The PDK used here is IHP SG13G2 with a modified .lib file: the timing, capacitance and power values were changed, while the .lef, .gds and wire RC files are unchanged. All results below are for the modified .lib, and differ from what the original PDK gives.

[config.mk]
export PLATFORM = ihp-sg13g2
export DESIGN_NAME = acc_delta_decoder
export DESIGN_NICKNAME = d
export VERILOG_FILES = /design/src/rtl/acc_delta_decoder.sv
export SDC_FILE = /design/constraint.sdc
export NUM_CORES = 1
export LEC_CHECK = 0
export BUFFER_PORTS_ARGS = -buffer_cell sg13g2_buf_2
export CORE_MARGIN = 25
export CORE_UTILIZATION = 61
export DETAILED_ROUTE_END_ITERATION = 16
export HOLD_SLACK_MARGIN = 0.05
export LIB_FILES = /design/modified/sg13g2_stdcell_typ_1p20V_25C.lib
export PLACE_DENSITY = 0.95
export SLEW_MARGIN = 20
export SYNTH_ARGS = -nofsm -noshare
export SYNTH_HDL_FRONTEND = slang
export SYNTH_SLANG_ARGS = --single-unit
[constraint.sdc]
create_clock -name i_clk -period 2.9 [get_ports i_clk]
set_clock_uncertainty 0.15 [all_clocks]
set_input_delay 0.145 -clock i_clk [delete_from_list [all_inputs] [get_ports i_clk]]
set_output_delay 0.145 -clock i_clk [all_outputs]
set_load 0.05 [all_outputs]
[src/rtl/acc_delta_decoder.sv]
// Recovers per-step increments from a stream of wrapped accumulator values.
// Each delta is the modulo-2^BUS_WIDTH difference between consecutive accepted samples, buffered in a small FIFO.
module acc_delta_decoder #(
    parameter int BUS_WIDTH = 4,
    parameter int DEPTH     = 4
) (
    input  logic                     i_clk,
    input  logic                     i_arst_n,
    input  logic                     i_clear,
    input  logic                     i_valid,
    input  logic [BUS_WIDTH-1:0]     i_acc,
    output logic                     o_ready,
    output logic                     o_valid,
    output logic [BUS_WIDTH-1:0]     o_delta,
    input  logic                     i_ready,
    output logic                     o_primed,
    output logic [$clog2(DEPTH):0]   o_count
);

    localparam int PW = $clog2(DEPTH);
    localparam logic [PW:0] DEPTH_C = (PW+1)'(DEPTH);

    typedef enum logic {
        ST_UNPRIMED = 1'b0,
        ST_RUN      = 1'b1
    } state_t;

    state_t               state_r;
    state_t               state_nxt_s;
    logic [BUS_WIDTH-1:0] prev_r;
    logic [BUS_WIDTH-1:0] prev_nxt_s;
    logic [BUS_WIDTH-1:0] mem_r [DEPTH];
    logic [PW-1:0]        wr_ptr_r;
    logic [PW-1:0]        rd_ptr_r;
    logic [PW:0]          count_r;
    logic                 accept_s;
    logic                 push_s;
    logic                 pop_s;
    logic [BUS_WIDTH-1:0] delta_s;

    assign o_ready  = (count_r < DEPTH_C);
    assign o_valid  = (count_r != {(PW+1){1'b0}});
    assign o_primed = (state_r == ST_RUN);
    assign o_count  = count_r;
    // Mask the head entry when empty so stale storage never leaks out.
    assign o_delta  = o_valid ? mem_r[rd_ptr_r] : {BUS_WIDTH{1'b0}};

    assign accept_s = i_valid & o_ready & ~i_clear;
    assign pop_s    = o_valid & i_ready & ~i_clear;
    assign delta_s  = i_acc - prev_r;

    // Next-state logic: first accepted sample primes, later ones push a delta.
    always_comb begin
        state_nxt_s = state_r;
        prev_nxt_s  = prev_r;
        push_s      = 1'b0;
        if (i_clear) begin
            state_nxt_s = ST_UNPRIMED;
        end else begin
            case (state_r)
                ST_UNPRIMED: begin
                    if (accept_s) begin
                        prev_nxt_s  = i_acc;
                        state_nxt_s = ST_RUN;
                    end else begin
                        state_nxt_s = ST_UNPRIMED;
                    end
                end
                ST_RUN: begin
                    if (accept_s) begin
                        push_s     = 1'b1;
                        prev_nxt_s = i_acc;
                    end else begin
                        push_s     = 1'b0;
                    end
                end
                default: begin
                    state_nxt_s = ST_UNPRIMED;
                end
            endcase
        end
    end

    // State and reference-value registers.
    always_ff @(posedge i_clk or negedge i_arst_n) begin
        if (!i_arst_n) begin
            state_r <= ST_UNPRIMED;
            prev_r  <= {BUS_WIDTH{1'b0}};
        end else begin
            state_r <= state_nxt_s;
            prev_r  <= prev_nxt_s;
        end
    end

    // FIFO pointers and occupancy; clear flushes without touching storage.
    always_ff @(posedge i_clk or negedge i_arst_n) begin
        if (!i_arst_n) begin
            wr_ptr_r <= {PW{1'b0}};
            rd_ptr_r <= {PW{1'b0}};
            count_r  <= {(PW+1){1'b0}};
        end else if (i_clear) begin
            wr_ptr_r <= {PW{1'b0}};
            rd_ptr_r <= {PW{1'b0}};
            count_r  <= {(PW+1){1'b0}};
        end else begin
            if (push_s) begin
                wr_ptr_r <= wr_ptr_r + PW'(1);
            end else begin
                wr_ptr_r <= wr_ptr_r;
            end
            if (pop_s) begin
                rd_ptr_r <= rd_ptr_r + PW'(1);
            end else begin
                rd_ptr_r <= rd_ptr_r;
            end
            case ({push_s, pop_s})
                2'b10:   count_r <= count_r + (PW+1)'(1);
                2'b01:   count_r <= count_r - (PW+1)'(1);
                default: count_r <= count_r;
            endcase
        end
    end

    // FIFO storage.
    always_ff @(posedge i_clk or negedge i_arst_n) begin
        if (!i_arst_n) begin
            for (int i = 0; i < DEPTH; i++) begin
                mem_r[i] <= {BUS_WIDTH{1'b0}};
            end
        end else if (push_s) begin
            mem_r[wr_ptr_r] <= delta_s;
        end else begin
            mem_r[wr_ptr_r] <= mem_r[wr_ptr_r];
        end
    end

endmodule

[ihp-sg13g2_excerpts/config.mk]
# Some lines of ihp-sg13g2/config.mk
# A value set with ?= is a default, which the design's own settings replace.
export DONT_USE_CELLS += \
sg13g2_lgcp_1 \
sg13g2_sighold \
sg13g2_slgcp_1 \
sg13g2_dfrbp_2
export CORE_MARGIN ?= 17.5
export PLACE_DENSITY ?= 0.65
export MIN_ROUTING_LAYER    ?= Metal2
export MAX_ROUTING_LAYER    ?= Metal5
[ihp-sg13g2_excerpts/tech.lef]
# Some lines of ihp-sg13g2/lef/sg13g2_tech.lef
LAYER Metal1
  TYPE ROUTING ;
  DIRECTION HORIZONTAL ;
  PITCH 0.42 ;
  WIDTH 0.16 ;
END Metal1
LAYER Metal2
  TYPE ROUTING ;
  DIRECTION VERTICAL ;
  PITCH 0.48 ;
  WIDTH 0.20 ;
END Metal2
LAYER Metal3
  TYPE ROUTING ;
  DIRECTION HORIZONTAL ;
  PITCH 0.42 ;
  WIDTH 0.20 ;
END Metal3
LAYER Metal4
  TYPE ROUTING ;
  DIRECTION VERTICAL ;
  PITCH 0.48 ;
  WIDTH 0.20 ;
END Metal4
LAYER Metal5
  TYPE ROUTING ;
  DIRECTION HORIZONTAL ;
  PITCH 0.42 ;
  WIDTH 0.20 ;
END Metal5
# Some lines of ihp-sg13g2/lef/sg13g2_stdcell.lef
SITE CoreSite
  CLASS CORE ;
  SIZE 0.48 BY 3.78 ;
END CoreSite
[ihp-sg13g2_excerpts/setRC.tcl]
# Some lines of ihp-sg13g2/setRC.tcl
# Resistance in kohm and capacitance in pF, per um of wire. Final timing uses extracted values instead.
set_layer_rc -layer Metal2 -resistance 2.53519E-03 -capacitance 1.69121E-04
set_layer_rc -layer Metal3 -resistance 1.54329E-03 -capacitance 1.82832E-04
set_layer_rc -layer Metal4 -resistance 6.31424E-04 -capacitance 1.66454E-04
set_layer_rc -layer Metal5 -resistance 6.84051E-04 -capacitance 8.57431E-05
set_wire_rc -signal -resistance 2.07259E-03 -capacitance 1.73072E-04
set_wire_rc -clock -resistance 2.48603E-03 -capacitance 1.44812E-04
[ihp-sg13g2_excerpts/modified/cells.lib]
/* modified .lib (not the original values) */
/* An excerpt, not the whole library; the values are the modified ones that the flow read. Cells:
   for some kinds of gate, the type with the most total area after synthesis of run 1. It also
   covers part of the worst setup path after layout of run 1. Delay tables are given for some arcs
   of that path, cut to the rows and columns near its slews and loads. Where several tables fit an
   arc's edges, the slowest sets its delay; tables that set no delay on this path are left out.
   Further tables are examples, with their first few index points only. Everything else is left out.
   */
/* /design/modified/sg13g2_stdcell_typ_1p20V_25C.lib (modified) */
library (sg13g2_stdcell_typ_1p20V_25C) {
  delay_model : table_lookup;
  capacitive_load_unit (1,pf);
  leakage_power_unit : "1pW";
  time_unit : "1ns";
  voltage_unit : "1V";
  nom_voltage : 1.2;
  power_lut_template (POWER_7x7ds1) {
    variable_1 : input_transition_time;
    variable_2 : total_output_net_capacitance;
  }
  lu_table_template (TIMING_DELAY_7x7ds1) {
    variable_1 : input_net_transition;
    variable_2 : total_output_net_capacitance;
  }
  power_lut_template (passive_POWER_7x1ds1) {
    variable_1 : input_transition_time;
  }
  cell (sg13g2_a21o_1) {
    area : 12.7008;
    cell_leakage_power : 98.1435;
    pin (X) {
      direction : "output";
      function : "((A1*A2)+B1)";
    }
    pin (A1) {
      direction : "input";
      capacitance : 0.00252735;
      rise_capacitance : 0.00252028;
      fall_capacitance : 0.00253443;
    }
    pin (A2) {
      direction : "input";
      capacitance : 0.00261083;
      rise_capacitance : 0.00265179;
      fall_capacitance : 0.00256985;
    }
    pin (B1) {
      direction : "input";
      capacitance : 0.00244742;
      rise_capacitance : 0.00250724;
      fall_capacitance : 0.0023876;
    }
  }
  cell (sg13g2_a221oi_1) {
    area : 14.5152;
    pin (Y) {
      direction : "output";
      function : "!((A1*A2)+(B1*B2)+C1)";
      timing () {
        related_pin : "B2";
        timing_sense : negative_unate;
        timing_type : combinational;
        when : "(A1 * !A2 * B1 * !C1)";
        cell_rise (TIMING_DELAY_7x7ds1) {
          index_1 ("0.0966, 0.174");
          index_2 ("0.001, 0.0234");
          values ( \
            "0.0872109, 0.216058", \
            "0.100793, 0.233178" \
          );
        }
      }
    }
    pin (A1) {
      direction : "input";
      capacitance : 0.00275889;
      rise_capacitance : 0.00273536;
      fall_capacitance : 0.00278242;
    }
    pin (A2) {
      direction : "input";
      capacitance : 0.0027923;
      rise_capacitance : 0.00283721;
      fall_capacitance : 0.0027474;
    }
    pin (B1) {
      direction : "input";
      capacitance : 0.00271981;
      rise_capacitance : 0.00271208;
      fall_capacitance : 0.00272755;
    }
    pin (B2) {
      direction : "input";
      capacitance : 0.00280915;
      rise_capacitance : 0.00286928;
      fall_capacitance : 0.00274902;
    }
    pin (C1) {
      direction : "input";
      capacitance : 0.00265599;
      rise_capacitance : 0.00272803;
      fall_capacitance : 0.00258394;
    }
  }
  cell (sg13g2_and2_1) {
    area : 9.072;
    cell_leakage_power : 63.3006;
    pin (X) {
      direction : "output";
      function : "(A*B)";
      timing () {
        related_pin : "A";
        timing_sense : positive_unate;
        timing_type : combinational;
        cell_rise (TIMING_DELAY_7x7ds1) {
          index_1 ("0.0186, 0.0966, 0.174");
          index_2 ("0.0234, 0.039, 0.0648");
          values ( \
            "0.13238, 0.175209, 0.245406", \
            "0.16488, 0.207635, 0.277985", \
            "0.186391, 0.229367, 0.299725" \
          );
        }
      }
    }
    pin (A) {
      direction : "input";
      capacitance : 0.00251713;
      rise_capacitance : 0.00251893;
      fall_capacitance : 0.00251533;
    }
    pin (B) {
      direction : "input";
      capacitance : 0.00251076;
      rise_capacitance : 0.0025636;
      fall_capacitance : 0.00245791;
    }
  }
  cell (sg13g2_buf_1) {
    area : 7.2576;
    cell_leakage_power : 78.3251;
    pin (X) {
      direction : "output";
      function : "A";
    }
    pin (A) {
      direction : "input";
      capacitance : 0.00185598;
      rise_capacitance : 0.00188004;
      fall_capacitance : 0.00183192;
    }
  }
  cell (sg13g2_dfrbpq_1) {
    area : 48.9888;
    cell_leakage_power : 382.887;
    pin (Q) {
      direction : "output";
      function : "IQ";
      timing () {
        related_pin : "CLK";
        timing_sense : non_unate;
        timing_type : rising_edge;
        cell_rise (TIMING_DELAY_7x7ds1) {
          index_1 ("0.0186, 0.0966, 0.174");
          index_2 ("0.001, 0.0234");
          values ( \
            "0.15006, 0.212694", \
            "0.186128, 0.249314", \
            "0.21077, 0.27384" \
          );
        }
      }
    }
    pin (CLK) {
      direction : "input";
      capacitance : 0.00290816;
      rise_capacitance : 0.00311782;
      fall_capacitance : 0.00266357;
      internal_power () {
        rise_power (passive_POWER_7x1ds1) {
          index_1 ("0.0186, 0.0966");
          values ( \
            "0.0100526, 0.00970106" \
          );
        }
      }
    }
    pin (D) {
      direction : "input";
      capacitance : 0.0014906;
      rise_capacitance : 0.00148001;
      fall_capacitance : 0.00150121;
    }
    pin (RESET_B) {
      direction : "input";
      capacitance : 0.00534099;
      rise_capacitance : 0.00535142;
      fall_capacitance : 0.0053323;
    }
    ff (IQ,IQN) {
      clear : "RESET_B'";
      clocked_on : "CLK";
      next_state : "D";
    }
  }
  cell (sg13g2_dlygate4sd3_1) {
    area : 16.3296;
    pin (X) {
      direction : "output";
      function : "A";
      timing () {
        related_pin : "A";
        timing_sense : positive_unate;
        timing_type : combinational;
        cell_rise (TIMING_DELAY_7x7ds1) {
          index_1 ("0.0186, 0.0966");
          index_2 ("0.001, 0.0234, 0.039");
          values ( \
            "0.279491, 0.342594, 0.378916", \
            "0.312392, 0.375525, 0.411782" \
          );
        }
      }
    }
    pin (A) {
      direction : "input";
      capacitance : 0.00123143;
      rise_capacitance : 0.00121619;
      fall_capacitance : 0.00124669;
    }
  }
  cell (sg13g2_inv_1) {
    area : 5.4432;
    cell_leakage_power : 32.1316;
    pin (Y) {
      direction : "output";
      function : "!(A)";
      timing () {
        related_pin : "A";
        timing_sense : negative_unate;
        timing_type : combinational;
        cell_rise (TIMING_DELAY_7x7ds1) {
          index_1 ("0.0186, 0.0966");
          index_2 ("0.001, 0.0234, 0.039");
          values ( \
            "0.0187139, 0.0772562, 0.116605", \
            "0.0362484, 0.115915, 0.156831" \
          );
        }
      }
    }
    pin (A) {
      direction : "input";
      capacitance : 0.00212191;
      rise_capacitance : 0.00216021;
      fall_capacitance : 0.00208363;
    }
  }
  cell (sg13g2_mux2_1) {
    area : 18.144;
    cell_leakage_power : 120.706;
    pin (X) {
      direction : "output";
      function : "(!S*A0)+(S*A1)";
      timing () {
        related_pin : "A0";
        timing_sense : positive_unate;
        timing_type : combinational;
        cell_rise (TIMING_DELAY_7x7ds1) {
          index_1 ("0.0186, 0.0966, 0.174");
          index_2 ("0.001, 0.0234, 0.039");
          values ( \
            "0.0474351, 0.0898365, 0.116489", \
            "0.068758, 0.111359, 0.138069", \
            "0.083268, 0.126405, 0.153201" \
          );
        }
      }
      internal_power () {
        related_pin : "S";
        rise_power (POWER_7x7ds1) {
          index_1 ("0.0186, 0.0966, 0.174");
          index_2 ("0.001, 0.0234, 0.039");
          values ( \
            "0.00735218, 0.00766047, 0.00768274", \
            "0.0072782, 0.00757085, 0.00761816", \
            "0.00725293, 0.00748823, 0.00753813" \
          );
        }
      }
    }
    pin (A0) {
      direction : "input";
      capacitance : 0.00255811;
      rise_capacitance : 0.00259717;
      fall_capacitance : 0.00251903;
    }
    pin (A1) {
      direction : "input";
      capacitance : 0.00265384;
      rise_capacitance : 0.00269275;
      fall_capacitance : 0.00261493;
    }
    pin (S) {
      direction : "input";
      capacitance : 0.00464629;
      rise_capacitance : 0.00468886;
      fall_capacitance : 0.00460371;
    }
  }
  cell (sg13g2_nand2b_1) {
    area : 9.072;
    cell_leakage_power : 79.7432;
    pin (Y) {
      direction : "output";
      function : "!(!A_N*B)";
    }
    pin (A_N) {
      direction : "input";
      capacitance : 0.00219734;
      rise_capacitance : 0.00222666;
      fall_capacitance : 0.00216801;
    }
    pin (B) {
      direction : "input";
      capacitance : 0.00296486;
      rise_capacitance : 0.00308084;
      fall_capacitance : 0.0028489;
    }
  }
  cell (sg13g2_nand3b_1) {
    area : 12.7008;
    pin (Y) {
      direction : "output";
      function : "!(!A_N*B*C)";
      timing () {
        related_pin : "B";
        timing_sense : negative_unate;
        timing_type : combinational;
        cell_fall (TIMING_DELAY_7x7ds1) {
          index_1 ("0.0186, 0.0966, 0.174");
          index_2 ("0.001, 0.0234, 0.039");
          values ( \
            "0.0612923, 0.209738, 0.311462", \
            "0.0883204, 0.246274, 0.348502", \
            "0.106837, 0.280174, 0.384287" \
          );
        }
      }
    }
    pin (A_N) {
      direction : "input";
      capacitance : 0.00217811;
      rise_capacitance : 0.00220747;
      fall_capacitance : 0.00214874;
    }
    pin (B) {
      direction : "input";
      capacitance : 0.00291363;
      rise_capacitance : 0.00301721;
      fall_capacitance : 0.00281003;
    }
    pin (C) {
      direction : "input";
      capacitance : 0.00293004;
      rise_capacitance : 0.00304893;
      fall_capacitance : 0.00281116;
    }
  }
  cell (sg13g2_nor2b_1) {
    area : 9.072;
    cell_leakage_power : 80.76;
    pin (Y) {
      direction : "output";
      function : "!(A+!B_N)";
    }
    pin (A) {
      direction : "input";
      capacitance : 0.00301118;
      rise_capacitance : 0.0030873;
      fall_capacitance : 0.00293507;
    }
    pin (B_N) {
      direction : "input";
      capacitance : 0.00233391;
      rise_capacitance : 0.00236501;
      fall_capacitance : 0.00230281;
    }
  }
  cell (sg13g2_nor2b_2) {
    area : 12.7008;
    pin (Y) {
      direction : "output";
      function : "!(A+!B_N)";
      timing () {
        related_pin : "B_N";
        timing_sense : positive_unate;
        timing_type : combinational;
        cell_rise (TIMING_DELAY_7x7ds1) {
          index_1 ("0.0186, 0.0966, 0.174");
          index_2 ("0.001, 0.0468");
          values ( \
            "0.0502767, 0.136948", \
            "0.0746138, 0.161361", \
            "0.0907712, 0.178026" \
          );
        }
      }
    }
    pin (A) {
      direction : "input";
      capacitance : 0.0058418;
      rise_capacitance : 0.00600282;
      fall_capacitance : 0.00568079;
    }
    pin (B_N) {
      direction : "input";
      capacitance : 0.00276088;
      rise_capacitance : 0.00280677;
      fall_capacitance : 0.002715;
    }
  }
  cell (sg13g2_o21ai_1) {
    area : 9.072;
    cell_leakage_power : 75.984;
    pin (Y) {
      direction : "output";
      function : "!((A1+A2)*B1)";
      timing () {
        related_pin : "A1";
        timing_sense : negative_unate;
        timing_type : combinational;
        cell_rise (TIMING_DELAY_7x7ds1) {
          index_1 ("0.0186, 0.0966, 0.174");
          index_2 ("0.001, 0.0234");
          values ( \
            "0.0648363, 0.216918", \
            "0.0924879, 0.248351", \
            "0.110467, 0.275252" \
          );
        }
      }
    }
    pin (A1) {
      direction : "input";
      capacitance : 0.00232637;
      rise_capacitance : 0.00239028;
      fall_capacitance : 0.00226245;
    }
    pin (A2) {
      direction : "input";
      capacitance : 0.00230501;
      rise_capacitance : 0.002434;
      fall_capacitance : 0.00217603;
    }
    pin (B1) {
      direction : "input";
      capacitance : 0.00221464;
      rise_capacitance : 0.00227674;
      fall_capacitance : 0.00215255;
    }
  }
  cell (sg13g2_or3_1) {
    area : 12.7008;
    cell_leakage_power : 84.1269;
    pin (X) {
      direction : "output";
      function : "(A+B+C)";
      timing () {
        related_pin : "A";
        timing_sense : positive_unate;
        timing_type : combinational;
        cell_rise (TIMING_DELAY_7x7ds1) {
          index_1 ("0.0186, 0.0966");
          index_2 ("0.001, 0.0234, 0.039");
          values ( \
            "0.0548729, 0.112367, 0.149521", \
            "0.0896257, 0.147455, 0.184575" \
          );
        }
      }
    }
    pin (A) {
      direction : "input";
      capacitance : 0.00197161;
      rise_capacitance : 0.00197966;
      fall_capacitance : 0.00196358;
    }
    pin (B) {
      direction : "input";
      capacitance : 0.001921;
      rise_capacitance : 0.00194893;
      fall_capacitance : 0.00189307;
    }
    pin (C) {
      direction : "input";
      capacitance : 0.00182634;
      rise_capacitance : 0.00189954;
      fall_capacitance : 0.00175315;
    }
  }
  cell (sg13g2_xnor2_1) {
    area : 14.5152;
    cell_leakage_power : 91.5405;
    pin (Y) {
      direction : "output";
      function : "!(A^B)";
      timing () {
        related_pin : "A";
        timing_sense : non_unate;
        timing_type : combinational;
        cell_rise (TIMING_DELAY_7x7ds1) {
          index_1 ("0.0186, 0.0966");
          index_2 ("0.001, 0.0234, 0.039");
          values ( \
            "0.0582038, 0.199464, 0.295691", \
            "0.0876734, 0.233884, 0.330501" \
          );
        }
      }
      internal_power () {
        related_pin : "B";
        rise_power (POWER_7x7ds1) {
          index_1 ("0.0186, 0.0966");
          index_2 ("0.001, 0.0234, 0.039");
          values ( \
            "0.00485234, 0.00483218, 0.00472209", \
            "0.00464666, 0.00474282, 0.00471945" \
          );
        }
      }
    }
    pin (A) {
      direction : "input";
      capacitance : 0.00522826;
      rise_capacitance : 0.00525913;
      fall_capacitance : 0.0051974;
    }
    pin (B) {
      direction : "input";
      capacitance : 0.00473213;
      rise_capacitance : 0.00475194;
      fall_capacitance : 0.00471232;
    }
  }
}
# results with the modified .lib
# Word level (Yosys, flattened, before mapping)
# Cells that the tools add are included.
[word_totals]
regBits = 28
in_bits = 9
out_inout_bits = 10
elab_cells = 57
[classes]
add_sub_neg = 5
order_cmp = 4
eq_ne = 2
n_mux = 24
n_bitwise = 7
n_reduce_logical = 6
[op_table]
columns = ["op", "count"]
rows = [
  ["$bwmux 16", 2],
  ["$mux 4", 7],
  ["$bmux 4 s2", 2],
  ["$mux 16", 1],
  ["$demux 4 s2", 1],
  ["$mux 2", 4],
  ["$ge 3x3->1 const B", 2],
  ["$not 2->3", 2],
  ["$pmux 3 s2", 1],
  ["$reduce_bool 3->1", 2],
  ["$mux 1", 5],
  ["$add 2x1->2 const B", 2],
  ["$and 1x1->1", 4],
  ["$reduce_bool 2->1", 2],
  ["$sub 4x4->4", 1],
  ["$add 3x1->3 const B", 1],
  ["$lt 3x1->1 const B", 1],
  ["$lt 3x3->1 const B", 1],
  ["$mux 3", 1],
  ["$sub 3x1->3 const B", 1],
  ["$eq 2x1->1 const B", 1],
  ["$eq 2x2->1 const B", 1],
  ["$reduce_and 2->1", 1],
  ["$logic_and 1x1->1", 1],
  ["$not 1->1", 1],
]

# Depth between registers and ports, before layout
# Gate-level depths: netlist of run 1.
[depth]
depth_word = 9
mapped_depth = 6
depth_no_buf = 5

# Worst setup path before layout of run 1
# OpenSTA, ideal clock, no wires.
[synth_path]
path_type = "register to register"
start = "reg count_r[2] (netlist: o_count[2])"
end = "reg count_r[0] (netlist: o_count[0])"
setup_time_ps = 111
t_arrival_ps = 923
required_ps = 2639
setup_slack_ps = 1716
path_stages_with_launch = 7
n_path_buf = 1
period_less_slack_ps = 1184
cell_sequence = "dfrbpq_1 -> or3_1 -> buf_2 -> nand2_1 -> xnor2_1 -> nor3_1 -> a21o_1"
[synth_between]
word_cells_on_any_way = 14
classes_between = "1 x order compare; 2 x eq/ne; 5 x mux; 4 x bitwise; 2 x reduce/logical"
[synth_lines]
columns = ["element", "line", "rtl"]
rows = [
  ["start, declared", "35", "logic [PW:0] count_r;"],
  ["start signal, assigned", "100", "count_r <= {(PW+1){1'b0}};"],
  ["start signal, assigned", "104", "count_r <= {(PW+1){1'b0}};"],
  ["start signal, assigned", "117", "2'b10: count_r <= count_r + (PW+1)'(1);"],
  ["$reduce_bool 3->1 *", "42", "assign o_valid = (count_r != {(PW+1){1'b0}});"],
  ["via o_valid", "13", "output logic o_valid,"],
  ["$and 1x1->1 * (2 in a row)", "49", "assign pop_s = o_valid & i_ready & ~i_clear;"],
  ["$eq 2x1->1 / $eq 2x2->1 (equally long branches)", "116", "case ({push_s, pop_s})"],
  ["$pmux 3 s2", "116", ""],
  ["$mux 3", "101", "end else if (i_clear) begin"],
]
# The timed path passes the listed nets; every way through them passes the cells marked *.
# A chain may end at the register's enable or synchronous reset.

# Worst setup path in the final report of run 1
[layout_path]
start = "in i_valid"
end = "reg count_r[1] (netlist: o_count[1])"
[layout_between]
elab_chain_cells = 8
word_cells_on_any_way = 10
classes_between = "2 x eq/ne; 5 x mux; 2 x bitwise; 1 x reduce/logical"
[layout_lines]
columns = ["element", "line", "rtl"]
rows = [
  ["start, declared", "10", "input logic i_valid,"],
  ["$and 1x1->1 * (2 in a row)", "48", "assign accept_s = i_valid & o_ready & ~i_clear;"],
  ["$mux 1 *", "70", "if (accept_s) begin"],
  ["$mux 1 *", "60", "case (state_r)"],
  ["$mux 1 *", "57", "if (i_clear) begin"],
  ["$eq 2x1->1 / $eq 2x2->1 (equally long branches)", "116", ""],
  ["$pmux 3 s2", "116", ""],
  ["$mux 3", "101", ""],
  ["end signal, assigned", "100", ""],
  ["end signal, assigned", "117", ""],
  ["end signal, assigned", "118", "2'b01: count_r <= count_r - (PW+1)'(1);"],
]
# Mark *: on every way between the ends. The rest lies on a longest branch, timed or not.

# Cells and area after synthesis of run 1, for the excerpt's cell types
[synth_cells_by_type]
columns = ["lib_cell", "count", "total_area_um2"]
rows = [
  ["dfrbpq_1", 28, 1371.7],
  ["mux2_1", 20, 362.9],
  ["xnor2_1", 7, 101.6],
  ["nand2b_1", 8, 72.6],
  ["and2_1", 6, 54.4],
  ["nor2b_1", 6, 54.4],
  ["a21o_1", 4, 50.8],
  ["buf_1", 4, 29.0],
  ["o21ai_1", 3, 27.2],
  ["nand3b_1", 2, 25.4],
  ["nor2b_2", 2, 25.4],
  ["a221oi_1", 1, 14.5],
  ["or3_1", 1, 12.7],
  ["inv_1", 2, 10.9],
  ["types not in the excerpt (10)", 31, 440.9],
  ["total", 125, 2654.5],
]

# Cell delays on the worst setup path of the routed design of run 1
# Extracted parasitics: loads include the wires, and delays are computed at the effective capacitance, not at the whole load.
[layout_launch]
path_type = "input to register"
input_arrival_ns = 0.1450
[layout_arcs]
columns = ["lib_cell", "pins", "edges", "wire_delay_in_ns", "in_slew_ns", "fanout", "load_cap_pF", "cell_delay_ns"]
rows = [
  ["dlygate4sd3_1", "A->X", "rise->rise", 0.0000, 0.0001, 1, 0.0027, 0.2765],
  ["buf_2", "A->X", "rise->rise", 0.0000, 0.0272, 2, 0.0094, 0.0591],
  ["nor2b_2", "B_N->Y", "rise->rise", 0.0001, 0.0247, 2, 0.0089, 0.0670],
  ["and2_1", "A->X", "rise->rise", 0.0001, 0.0346, 6, 0.0270, 0.1486],
  ["buf_1", "A->X", "rise->rise", 0.0001, 0.1147, 5, 0.0190, 0.1144],
  ["nand3b_1", "B->Y", "rise->fall", 0.0001, 0.0696, 2, 0.0092, 0.1356],
  ["a221oi_1", "B2->Y", "fall->rise", 0.0001, 0.1133, 1, 0.0033, 0.1035],
  ["nand2b_1", "A_N->Y", "rise->rise", 0.0000, 0.0735, 1, 0.0026, 0.0876],
]
[layout_capture]
t_arrival_ns = 1.1378
required_ns = 2.8045
setup_slack_ns = 1.6667

# results with the modified .lib
==> results of run 1 <==
area by class of cell:
| type | instances | area share |
|---|---|---|
| sequential | 28 | 0.462 |
| multi-input combinational | 88 | 0.405 |
| timing repair buffer | 32 | 0.114 |
| clock buffer | 5 | 0.0153 |
| inverter | 2 | 0.00367 |
registers in the layout, indices dropped and copies added, names as in the netlist:
register and count:
prev_r 4, o_primed 1, mem_r 16, rd_ptr_r 2, o_count 3, wr_ptr_r 2
cells by family (layout without fill, tap and decap cells):
kind of cell / after synthesis / count (layout) / synth area share
xor gates and xnor gates: 10 / 10 / 0.0547
buffers and inverters: 9 / 39 / 0.0308
DFF: 28 / 28 / 0.517
muxes: 25 / 25 / 0.208
and+or+nand+nor: 41 / 41 / 0.139
AOI/OAI and AO/OA: 12 / 12 / 0.0506
routing by layer:
| metal | part of all wire | track usage | vias to the layer above |
|---|---|---|---|
| Metal2 | 0.58 | 0.121 | 467 |
| Metal4 | 0.013 | 0 | 0 |
| Metal3 | 0.41 | 0.0647 | 18 |
| Metal5 | 0 | 0 | - |
| Metal1 | - | - | 519 |
how the worst max path moves through the flow:
stage / cells past startpoint / to / startpoint
detailed placement: 7 / o_count[1]$_DFFE_PN0P_ / i_valid
CTS: 8 / o_count[1]$_DFFE_PN0P_ / i_valid
global placement: 7 / o_count[1]$_DFFE_PN0P_ / i_valid
finish: 8 / o_count[1]$_DFFE_PN0P_ / i_valid
floorplan: 6 / o_count[0]$_DFFE_PN0P_ / o_count[2]$_DFFE_PN0P_
global route: 8 / o_count[1]$_DFFE_PN0P_ / i_valid
power groups by stage:
stage	Combinational, mW	Clock, mW	Sequential, mW
after floorplan	0.107	0	0.590
after global placement	0.130	0	0.596
after detailed placement	0.137	0	0.601
after CTS	0.144	0.102	0.592
after global routing	0.158	0.116	0.597
final	0.143	0.0995	0.591
layout by cell type (no fill, tap or decap):
cell	count
a21o_1	4
a21oi_1	3
a21oi_2	1
a221oi_1	1
and2_1	6
buf_1	6
buf_2	23
dfrbpq_1	28
dlygate4sd3_1	8
inv_1	2
mux2_1	20
mux4_1	5
nand2_1	5
nand2b_1	8
nand3_1	2
nand3b_1	2
nor2_1	7
nor2b_1	6
nor2b_2	2
nor3_1	2
o21ai_1	3
or3_1	1
xnor2_1	7
xor2_1	3
worst reg2reg max path: cells and delay by family, from the launching register on:
| family | cells | stage delay (ps) |
|---|---|---|
| buffers and inverters | 1 | 110 |
| AOI/OAI and AO/OA | 1 | 100 |
| and+or+nand+nor | 4 | 440 |
| DFF | 1 | 240 |
through the flow:
step | instances | hold slack [ps]
finish | 155 | 82.7
global route | 155 | 83.7
CTS | 155 | 80.8
detailed placement | 142 | 107
global placement | 142 | 104
floorplan | 125 | 86.2
==> flow_summary_export.csv, run 1 <==
group,metric,value,unit
final_layout,nNetsFinal,166,
power_and_ir_drop,pwr-share-clk,0.119,
floorplanning,core,4190,µm²
critical_path,start_kind,"input port",
floorplanning,die_area,13400,µm²
critical_path,path_max_fanout,6,
clock_tree,insertion_delay,160,ps
critical_path,worstPathBufferInverterCount,3,
clock_tree,post_cts_resized,0,
critical_path,rr_endpoint,"o_count[1]$_DFFE_PN0P_",
synthesis,ys_warn_count,1,
critical_path,cp_cell_sequence,"dlygate4sd3_1 > buf_2 > nor2b_2 > and2_1 > buf_1 > nand3b_1 > a221oi_1 > nand2b_1",
synthesis,synthCells,125,
worst_hold_path,worstHoldEndpoint,"wr_ptr_r[1]$_DFFE_PN0P_",
timing,hold_viol,0,
final_layout,drive_gt1_frac,0.168,
floorplanning,io_pins,19,
power_and_ir_drop,p_sw,174,µW
clock_tree,ctsHtreeMaxLevel,2,
critical_path,max_stage_delay,280,ps
timing,finalSetupViolCount,0,
synthesis,ys_types,24,
critical_path,worst-setup-path-type,"in -> reg",
place,dp_hpwl,3120,µm
critical_path,slowest_stage,"dlygate4sd3_1",
global_route,grt_usage,0.0447,
floorplanning,start_util,0.633,
power_and_ir_drop,p_int,660,µW
clock_tree,cts_setup_buffers,0,
final_layout,multi_input_area,1200,µm²
synthesis,synth_top_area_share,0.517,
detailed_routing,vias,1004,
timing,final.setup.tns,0,ps
synthesis,synth-seq-area-share,0.517,
final_layout,diodes,0,
timing,fmax,811,MHz
detailed_routing,drtAntennaViolNets,0,
power_and_ir_drop,power_per_cell_area,281,nW/µm²
power_and_ir_drop,p_comb_frac,0.172,
power_and_ir_drop,peakVddDrop,1.71,mV
final_layout,nFillCells,189,
place,portBuffers,18,
critical_path,critPathArrivalTime,1140,ps
timing,worstMarginPinSlew,234,ps
timing,fin_crit_sh,0.425,
detailed_routing,wl_metal2,2430,µm
worst_hold_path,worstHoldStart,"i_clear",
final_layout,stdcell_area,2970,µm²
global_route,grt_antenna_before_repair,0,
synthesis,synth_top_cell_by_area,"dfrbpq_1",
global_route,grt_max_degree,9,
detailed_routing,route.metal3.wl,1700,µm
timing,relSlewSlack,0.907,
synthesis,syn_area,2650,µm²
global_route,grt-ovfl-total,0,
final_layout,seq_area,1370,µm²
synthesis,synthMostInstantiatedCell,"dfrbpq_1",
critical_path,cp.required,2800,ps
detailed_routing,vias_per_cell,6.48,
synthesis,synthFlopType,"dfrbpq_1",
power_and_ir_drop,p_total,834,µW
detailed_routing,drt-initial-drc-count,90,
timing,worst_slack,1670,ps
detailed_routing,first_pass_iters,4,
power_and_ir_drop,p_seq_frac,0.709,
synthesis,synth.net_count,134,
place,place_congestion,0.460,
clock_tree,cts-root-buf,"buf_2",
clock_tree,clockBufferDepth,2,
clock_tree,cts_sinks,28,
place,placed_area,2790,µm²
detailed_routing,wl,4190,µm
critical_path,r2r_start,"o_count[2]$_DFFE_PN0P_",
critical_path,crit_path_end_kind,"flip-flop",
power_and_ir_drop,sw_frac_of_total,0.209,
detailed_routing,wl_metal4,56,µm
floorplanning,tap_cells,0,
clock_tree,ctsHoldBuffers,8,
final_layout,fin_util,0.707,
critical_path,cp_top_family,"buffers and inverters",
global_route,grt_pass1_wl,6860,µm
power_and_ir_drop,p_leak,62.6,nW
clock_tree,path_clk_slew,70,ps
floorplanning,dieHeight,116,µm
timing,slew_violations,0,
synthesis,avgSynthCellArea,21.2,µm²
global_route,grt_pass1_vias,1054,
timing,drv_fanout,0,
synthesis,synth_common_cells,"dfrbpq_1 (28), mux2_1 (20), nand2b_1 (8), nor2_1 (7), xnor2_1 (7)",
timing,rsz0062_at_grt,"false",
floorplanning,die_w,116,µm
timing,min_period,1230,ps
critical_path,reg2reg_depth,6,
clock_tree,cts_tree,"built",
floorplanning,num_rows,17,
worst_hold_path,holdPathStages,3,
outcome,status,"finished clean",
detailed_routing,avgRoutedWirePerCell,27.0,µm
clock_tree,cts_inserted_buffers,5,
synthesis,synth.area.top_cells,"dfrbpq_1 (52%), mux2_1 (14%), mux4_1 (7.2%)",
critical_path,rrSetupSlack,1760,ps
place,pre_cts_ws,1800,ps
synthesis,ys_ff_latch,28,
job,maxCapViolations,0,
final_layout,areaGrowthSynthToFinish,11.8,%
detailed_routing,drc,0,
worst_hold_path,min_path_type,"in -> reg",
No activity file was read; power rests on OpenSTA's default activity.
==> inputs of run 2 (changes only) <==
--- a/config.mk
+++ b/config.mk
@@ -7,11 +7,11 @@
 export LEC_CHECK = 0
 export BUFFER_PORTS_ARGS = -buffer_cell sg13g2_buf_2
 export CORE_MARGIN = 25
-export CORE_UTILIZATION = 61
+export CORE_UTILIZATION = 57
 export DETAILED_ROUTE_END_ITERATION = 16
 export HOLD_SLACK_MARGIN = 0.05
 export LIB_FILES = /design/modified/sg13g2_stdcell_typ_1p20V_25C.lib
-export PLACE_DENSITY = 0.95
+export PLACE_DENSITY = 0.9
 export SLEW_MARGIN = 20
 export SYNTH_ARGS = -nofsm -noshare
 export SYNTH_HDL_FRONTEND = slang
==> constraint.sdc (replaced) <==
create_clock -name i_clk -period 1.2 [get_ports i_clk]
set_clock_uncertainty 0.15 [all_clocks]
set_input_delay 0.06 -clock i_clk [delete_from_list [all_inputs] [get_ports i_clk]]
set_output_delay 0.06 -clock i_clk [all_outputs]
set_load 0.05 [all_outputs]
# results with the modified .lib
==> run 2 against run 1 <==
Against the previous run:
- die area is 4.0% higher
- count of clock-buffer cells in the layout stayed put
- combinational power grew to 2.6 times the previous value
- sequential cell count stayed put
- hold slack better by 42 ps
- core utilization is 0.76 points lower
- critical endpoint is now prev_r[1]$_DFFE_PN0P_
- critical path depth is 2 lower
- non-clock buffer count is 5 higher
- register-to-register slack worse by 1600 ps
==> flow_summary_export.csv, run 2 (synthesis gave the netlist of run 1 again) <==
group,metric,value,unit
outcome,status,"finished clean",
critical_path,max_stage_delay,310,ps
critical_path,worst-setup-path-type,"in -> reg",
detailed_routing,route.metal3.wl,1980,µm
final_layout,stdcell_area,3040,µm²
detailed_routing,vias_per_cell,6.38,
global_route,grt_pass1_wl,7540,µm
final_layout,drive_gt1_frac,0.169,
critical_path,critPathArrivalTime,1090,ps
critical_path,rr_endpoint,"o_count[1]$_DFFE_PN0P_",
detailed_routing,vias,1020,
timing,hold_viol,0,
floorplanning,die_w,118,µm
floorplanning,core,4350,µm²
floorplanning,tap_cells,0,
critical_path,cp_cell_sequence,"dlygate4sd3_1 > buf_2 > nand2b_1 > nor2_2 > mux2_1 > dlygate4sd3_1",
global_route,grt_antenna_before_repair,0,
place,portBuffers,18,
timing,rsz0062_at_grt,"false",
timing,drv_fanout,0,
worst_hold_path,min_path_type,"reg -> reg",
final_layout,layout_commonest_cell,"dfrbpq_1",
global_route,grt_max_degree,9,
timing,relSlewSlack,0.904,
detailed_routing,first_pass_iters,4,
global_route,grt-ovfl-total,0,
clock_tree,cts_sinks,28,
critical_path,rrSetupSlack,120,ps
timing,min_period,1170,ps
critical_path,start_kind,"input port",
floorplanning,die_area,14000,µm²
final_layout,regMostFlops,"mem_r",
timing,finalSetupViolCount,0,
worst_hold_path,worstHoldEndpoint,"mem_r[3]$_DFFE_PN0P_",
critical_path,cp.required,1120,ps
critical_path,r2r_start,"o_count[2]$_DFFE_PN0P_",
critical_path,crit_path_end_kind,"flip-flop",
clock_tree,cts_tree,"built",
detailed_routing,drc,0,
clock_tree,cts_inserted_buffers,5,
global_route,grt_pass1_vias,1083,
clock_tree,cts_setup_buffers,0,
critical_path,cp_top_family,"buffers and inverters",
clock_tree,path_clk_slew,70,ps
floorplanning,dieHeight,118,µm
power_and_ir_drop,peakVddDrop,3.83,mV
worst_hold_path,holdPathStages,1,
place,place_congestion,0.482,
floorplanning,start_util,0.610,
floorplanning,io_pins,19,
final_layout,nNetsFinal,171,
power_and_ir_drop,power_per_cell_area,672,nW/µm²
critical_path,slowest_stage,"dlygate4sd3_1",
timing,slew_violations,0,
detailed_routing,drtAntennaViolNets,0,
place,dp_hpwl,3620,µm
final_layout,largest_reg_flops,16,
detailed_routing,drt-initial-drc-count,71,
clock_tree,insertion_delay,170,ps
clock_tree,clockBufferDepth,2,
detailed_routing,wl_metal4,138,µm
final_layout,diodes,0,
detailed_routing,avgRoutedWirePerCell,29.2,µm
clock_tree,cts-root-buf,"buf_2",
detailed_routing,top_layer,"Metal4",
power_and_ir_drop,p_leak,66.7,nW
worst_hold_path,worstHoldStart,"mem_r[3]$_DFFE_PN0P_",
detailed_routing,wl_metal2,2560,µm
final_layout,layout_common_cells,"dfrbpq_1 (28), buf_2 (23), mux2_1 (20)",
timing,timing.hold.ws,124,ps
place,placed_area,2800,µm²
critical_path,cpMostUsedCell,"dlygate4sd3_1",
timing,fmax,855,MHz
timing,fin_crit_sh,0.975,
clock_tree,ctsHtreeMaxLevel,2,
floorplanning,num_rows,17,
critical_path,path_max_fanout,6,
detailed_routing,wl,4680,µm
job,maxCapViolations,0,
timing,worstMarginPinSlew,242,ps
final_layout,areaGrowthSynthToFinish,14.6,%
place,dp_cells,143,
critical_path,reg2reg_depth,5,
global_route,grt_usage,0.0497,
final_layout,stdcell_count,160,
final_layout,fin_util,0.700,
critical_path,worstPathBufferInverterCount,3,
timing,final.setup.tns,0,ps
==> run 2: layout make-up <==
cell class,count,area (µm²)
Multi-Input combinational cell,88,1200
Fill cell,196,1310
Inverter,2,10.9
Sequential cell,28,1370
Timing Repair Buffer,37,410
Clock buffer,5,45.4
==> run 2: layer usage <==
| metal | vias to the layer above | track usage |
|---|---|---|
| Metal4 | 0 | 0 |
| Metal1 | 527 | - |
| Metal3 | 22 | 0.0737 |
| Metal2 | 471 | 0.132 |
| Metal5 | - | 0 |
==> run 2: worst register-to-register path, delay by kind of cell, from the launching register on <==
kind | cells | stage delay [ps]
DFF | 1 | 250
and+or+nand+nor | 4 | 460
AOI/OAI and AO/OA | 1 | 120
==> run 2: report_power, final <==
group	switching [mW]	total, mW	internal, mW
Combinational	0.170	0.368	0.198
Clock	0.182	0.239	0.0575
Sequential	0.0836	1.44	1.35
==> run 2: worst max-delay path by stage <==
| stage | startpoint | endpoint | cells after the start |
|---|---|---|---|
| 2_1_floorplan | o_count[2]$_DFFE_PN0P_ | o_count[0]$_DFFE_PN0P_ | 6 |
| 3_3_place_gp | o_count[2]$_DFFE_PN0P_ | o_count[0]$_DFFE_PN0P_ | 5 |
| 6_report | i_clear | prev_r[1]$_DFFE_PN0P_ | 6 |
| 5_1_grt | i_clear | prev_r[1]$_DFFE_PN0P_ | 6 |
| 3_5_place_dp | o_primed$_DFF_PN0_ | o_count[1]$_DFFE_PN0P_ | 5 |
| 4_1_cts | i_clear | prev_r[2]$_DFFE_PN0P_ | 6 |
==> run 2: per-stage QoR <==
| step | power (mW) | worst slack, ps |
|---|---|---|
| 2_1_floorplan | 1.69 | 16.4 |
| 4_1_cts | 2.05 | 10.7 |
| 6_report | 2.04 | 30.5 |
| 3_5_place_dp | 1.80 | 156 |
| 3_3_place_gp | 1.77 | 192 |
| 5_1_grt | 2.14 | 25.0 |
==> run 2: repair_timing <==
action,4_1_cts,5_1_grt
hold buffers,12,0
setup endpoints to repair,0,4
gates resized for setup,0,1
endpoints found under the hold margin,16,0
==> inputs of run 3 (changes only) <==
--- a/config.mk
+++ b/config.mk
@@ -5,13 +5,14 @@
 export SDC_FILE = /design/constraint.sdc
 export NUM_CORES = 1
 export LEC_CHECK = 0
+export ABC_AREA = 1
 export BUFFER_PORTS_ARGS = -buffer_cell sg13g2_buf_2
 export CORE_MARGIN = 25
-export CORE_UTILIZATION = 57
+export CORE_UTILIZATION = 59
 export DETAILED_ROUTE_END_ITERATION = 16
 export HOLD_SLACK_MARGIN = 0.05
 export LIB_FILES = /design/modified/sg13g2_stdcell_typ_1p20V_25C.lib
-export PLACE_DENSITY = 0.9
+export PLACE_DENSITY = 0.91
 export SLEW_MARGIN = 20
 export SYNTH_ARGS = -nofsm -noshare
 export SYNTH_HDL_FRONTEND = slang
# results with the modified .lib
==> run 3 against run 2 <==
Against the previous run:
- clock power up 26%
- area after synthesis grew 18%
- worst setup slack gained 13 ps
- routed wire length up 27%
- cell area is 18% higher
- largest power group unchanged
==> flow_summary_export.csv, run 3 <==
group,metric,value,unit
outcome,status,"finished clean",
synthesis,synth-seq-area-share,0.440,
place,place_congestion,0.466,
worst_hold_path,holdPathStages,7,
power_and_ir_drop,peakVddDrop,9.79,mV
power_and_ir_drop,p_leak,67.9,nW
worst_hold_path,min_path_type,"in -> reg",
critical_path,cp_top_family,"buffers and inverters",
synthesis,synth.area.top_cells,"dfrbpq_1 (44%), nor2_1 (12%), a21oi_1 (11%)",
clock_tree,ctsHtreeMaxLevel,2,
floorplanning,dieHeight,123,µm
global_route,grt_pass1_vias,1573,
timing,finalSetupViolCount,0,
synthesis,syn_area,3120,µm²
final_layout,drive_gt1_frac,0.155,
synthesis,synth_common_cells,"nor2_1 (52), inv_1 (46), a21oi_1 (39), dfrbpq_1 (28), nor2b_1 (14)",
synthesis,ys_types,24,
synthesis,synth_top_area_share,0.440,
floorplanning,die_area,15100,µm²
critical_path,critPathArrivalTime,1050,ps
power_and_ir_drop,power_per_cell_area,943,nW/µm²
critical_path,slowest_stage,"dlygate4sd3_1",
critical_path,max_stage_delay,300,ps
worst_hold_path,worstHoldStart,"i_ready",
place,dp_hpwl,4000,µm
final_layout,stdcell_area,3590,µm²
final_layout,layout_commonest_cell,"nor2_1",
timing,rsz0062_at_grt,"false",
floorplanning,start_util,0.637,
critical_path,cp.required,1100,ps
worst_hold_path,worstHoldEndpoint,"rd_ptr_r[1]$_DFFE_PN0P_",
global_route,grt_pass1_wl,9760,µm
final_layout,diodes,0,
final_layout,regMostFlops,"mem_r",
critical_path,start_kind,"input port",
clock_tree,clockBufferDepth,2,
synthesis,synth_top_cell_by_area,"dfrbpq_1",
timing,hold_viol,0,
place,portBuffers,18,
timing,worst_slack,43.1,ps
final_layout,areaGrowthSynthToFinish,14.9,%
detailed_routing,drt-initial-drc-count,148,
timing,fmax,864,MHz
final_layout,largest_reg_flops,16,
synthesis,synthFlopType,"dfrbpq_1",
place,pre_cts_ws,152,ps
critical_path,worst-setup-path-type,"in -> reg",
detailed_routing,wl,5930,µm
floorplanning,die_w,123,µm
synthesis,ys_warn_count,1,
final_layout,nNetsFinal,288,
global_route,grt_antenna_before_repair,0,
clock_tree,cts_sinks,28,
global_route,grt-ovfl-total,0,
detailed_routing,drc,0,
place,placed_area,3270,µm²
timing,slew_violations,0,
detailed_routing,vias_per_cell,5.86,
synthesis,synthCells,232,
floorplanning,num_rows,18,
floorplanning,io_pins,19,
job,maxCapViolations,0,
clock_tree,cts_tree,"built",
synthesis,synth.net_count,241,
floorplanning,core,4900,µm²
clock_tree,path_clk_slew,40,ps
clock_tree,cts-root-buf,"buf_4",
synthesis,ys_ff_latch,28,
clock_tree,post_cts_resized,0,
critical_path,path_max_fanout,7,
critical_path,rrSetupSlack,60,ps
critical_path,reg2reg_depth,4,
final_layout,layout_common_cells,"nor2_1 (52), inv_1 (46), a21oi_1 (39)",
timing,final.setup.tns,0,ps
critical_path,worstPathBufferInverterCount,4,
critical_path,crit_path_end_kind,"flip-flop",
detailed_routing,vias,1623,
detailed_routing,first_pass_iters,4,
detailed_routing,avgRoutedWirePerCell,21.4,µm
global_route,grt_max_degree,9,
clock_tree,cts_inserted_buffers,5,
timing,worstMarginPinSlew,200,ps
timing,min_period,1160,ps
synthesis,avgSynthCellArea,13.5,µm²
global_route,grt_usage,0.0563,
critical_path,cp_cell_sequence,"dlygate4sd3_1 > buf_2 > nor3_2 > buf_2 > mux2_1 > dlygate4sd3_1",
clock_tree,insertion_delay,160,ps
critical_path,r2r_start,"o_count[2]$_DFFE_PN0P_",
floorplanning,tap_cells,0,
timing,drv_fanout,0,
timing,relSlewSlack,0.920,
critical_path,rr_endpoint,"prev_r[3]$_DFFE_PN0P_",
detailed_routing,drtAntennaViolNets,0,
timing,fin_crit_sh,0.964,
final_layout,nFillCells,227,
synthesis,synthMostInstantiatedCell,"nor2_1",
==> run 3: stage by stage <==
| step | cells | hold slack, ps | utilization | power [mW] |
|---|---|---|---|---|
| 2_1_floorplan | 232 | -1.74 | - | 2.66 |
| 3_3_place_gp | 254 | 53.9 | 0.668 | 2.94 |
| 3_5_place_dp | 254 | 59.1 | 0.668 | 2.99 |
| 4_1_cts | 271 | 53.1 | 0.723 | 3.33 |
| 5_1_grt | 277 | 82.1 | 0.732 | 3.62 |
| 6_report | 277 | 54.8 | 0.732 | 3.38 |
==> run 3: tightest hold or removal path, cell delays in order <==
cell and delay [ps]:
buf_2 40, inv_1 30, nor2_2 30, inv_2 30, nor2b_1 30, o21ai_1 70
inv_1 20
==> run 3: final cells by class <==
type | instances | area (µm²) | area share
clock buffer | 5 | 72.6 | 0.0202
inverter | 55 | 323 | 0.0900
multi-input combinational | 145 | 1360 | 0.378
sequential | 28 | 1370 | 0.382
timing repair buffer | 44 | 463 | 0.129
==> run 3: what timing repair did <==
| action | 4_1_cts | 5_1_grt |
|---|---|---|
| endpoints found under the setup margin | 0 | 3 |
| hold buffers | 12 | 0 |
| setup buffers | 0 | 6 |
| hold endpoints to repair | 21 | 0 |
==> run 3: kinds of logic (layout without fill, tap and decap cells) <==
kind of cell	Yosys count	count (layout)	synth area share
buffers and inverters	59	104	0.126
xor gates and xnor gates	3	3	0.0140
DFF	28	28	0.440
and+or+nand+nor	83	83	0.223
AOI/OAI and AO/OA	54	54	0.169
muxes	5	5	0.0291
==> run 3: power breakdown <==
part           internal (mW)  switching (mW)
logic                  0.440           0.890
registers               1.57           0.174
clock network          0.105           0.197
total                   2.12            1.26
==> run 3: worst max path at each step <==
| stage | startpoint | to | slack, ps | depth (start not counted) |
|---|---|---|---|---|
| after floorplan | o_count[2]$_DFFE_PN0P_ | o_count[2]$_DFFE_PN0P_ | 110 | 7 |
| after detailed placement | o_count[2]$_DFFE_PN0P_ | o_count[1]$_DFFE_PN0P_ | 150 | 10 |
| after global routing | o_count[2]$_DFFE_PN0P_ | prev_r[3]$_DFFE_PN0P_ | 3 | 4 |
| final | i_clear | prev_r[3]$_DFFE_PN0P_ | 40 | 6 |
| after CTS | o_count[2]$_DFFE_PN0P_ | rd_ptr_r[0]$_DFFE_PN0P_ | 50 | 6 |
| after global placement | o_count[2]$_DFFE_PN0P_ | o_count[1]$_DFFE_PN0P_ | 200 | 10 |
==> run 3: layer usage <==
| layer | routed length [µm] | share of wire | vias up | track usage |
|---|---|---|---|---|
| Metal5 | 0 | 0 | - | 0 |
| Metal4 | 305 | 0.051 | 0 | 0.00119 |
| Metal3 | 2400 | 0.40 | 56 | 0.0795 |
| Metal2 | 3230 | 0.54 | 728 | 0.153 |
| Metal1 | - | - | 839 | - |
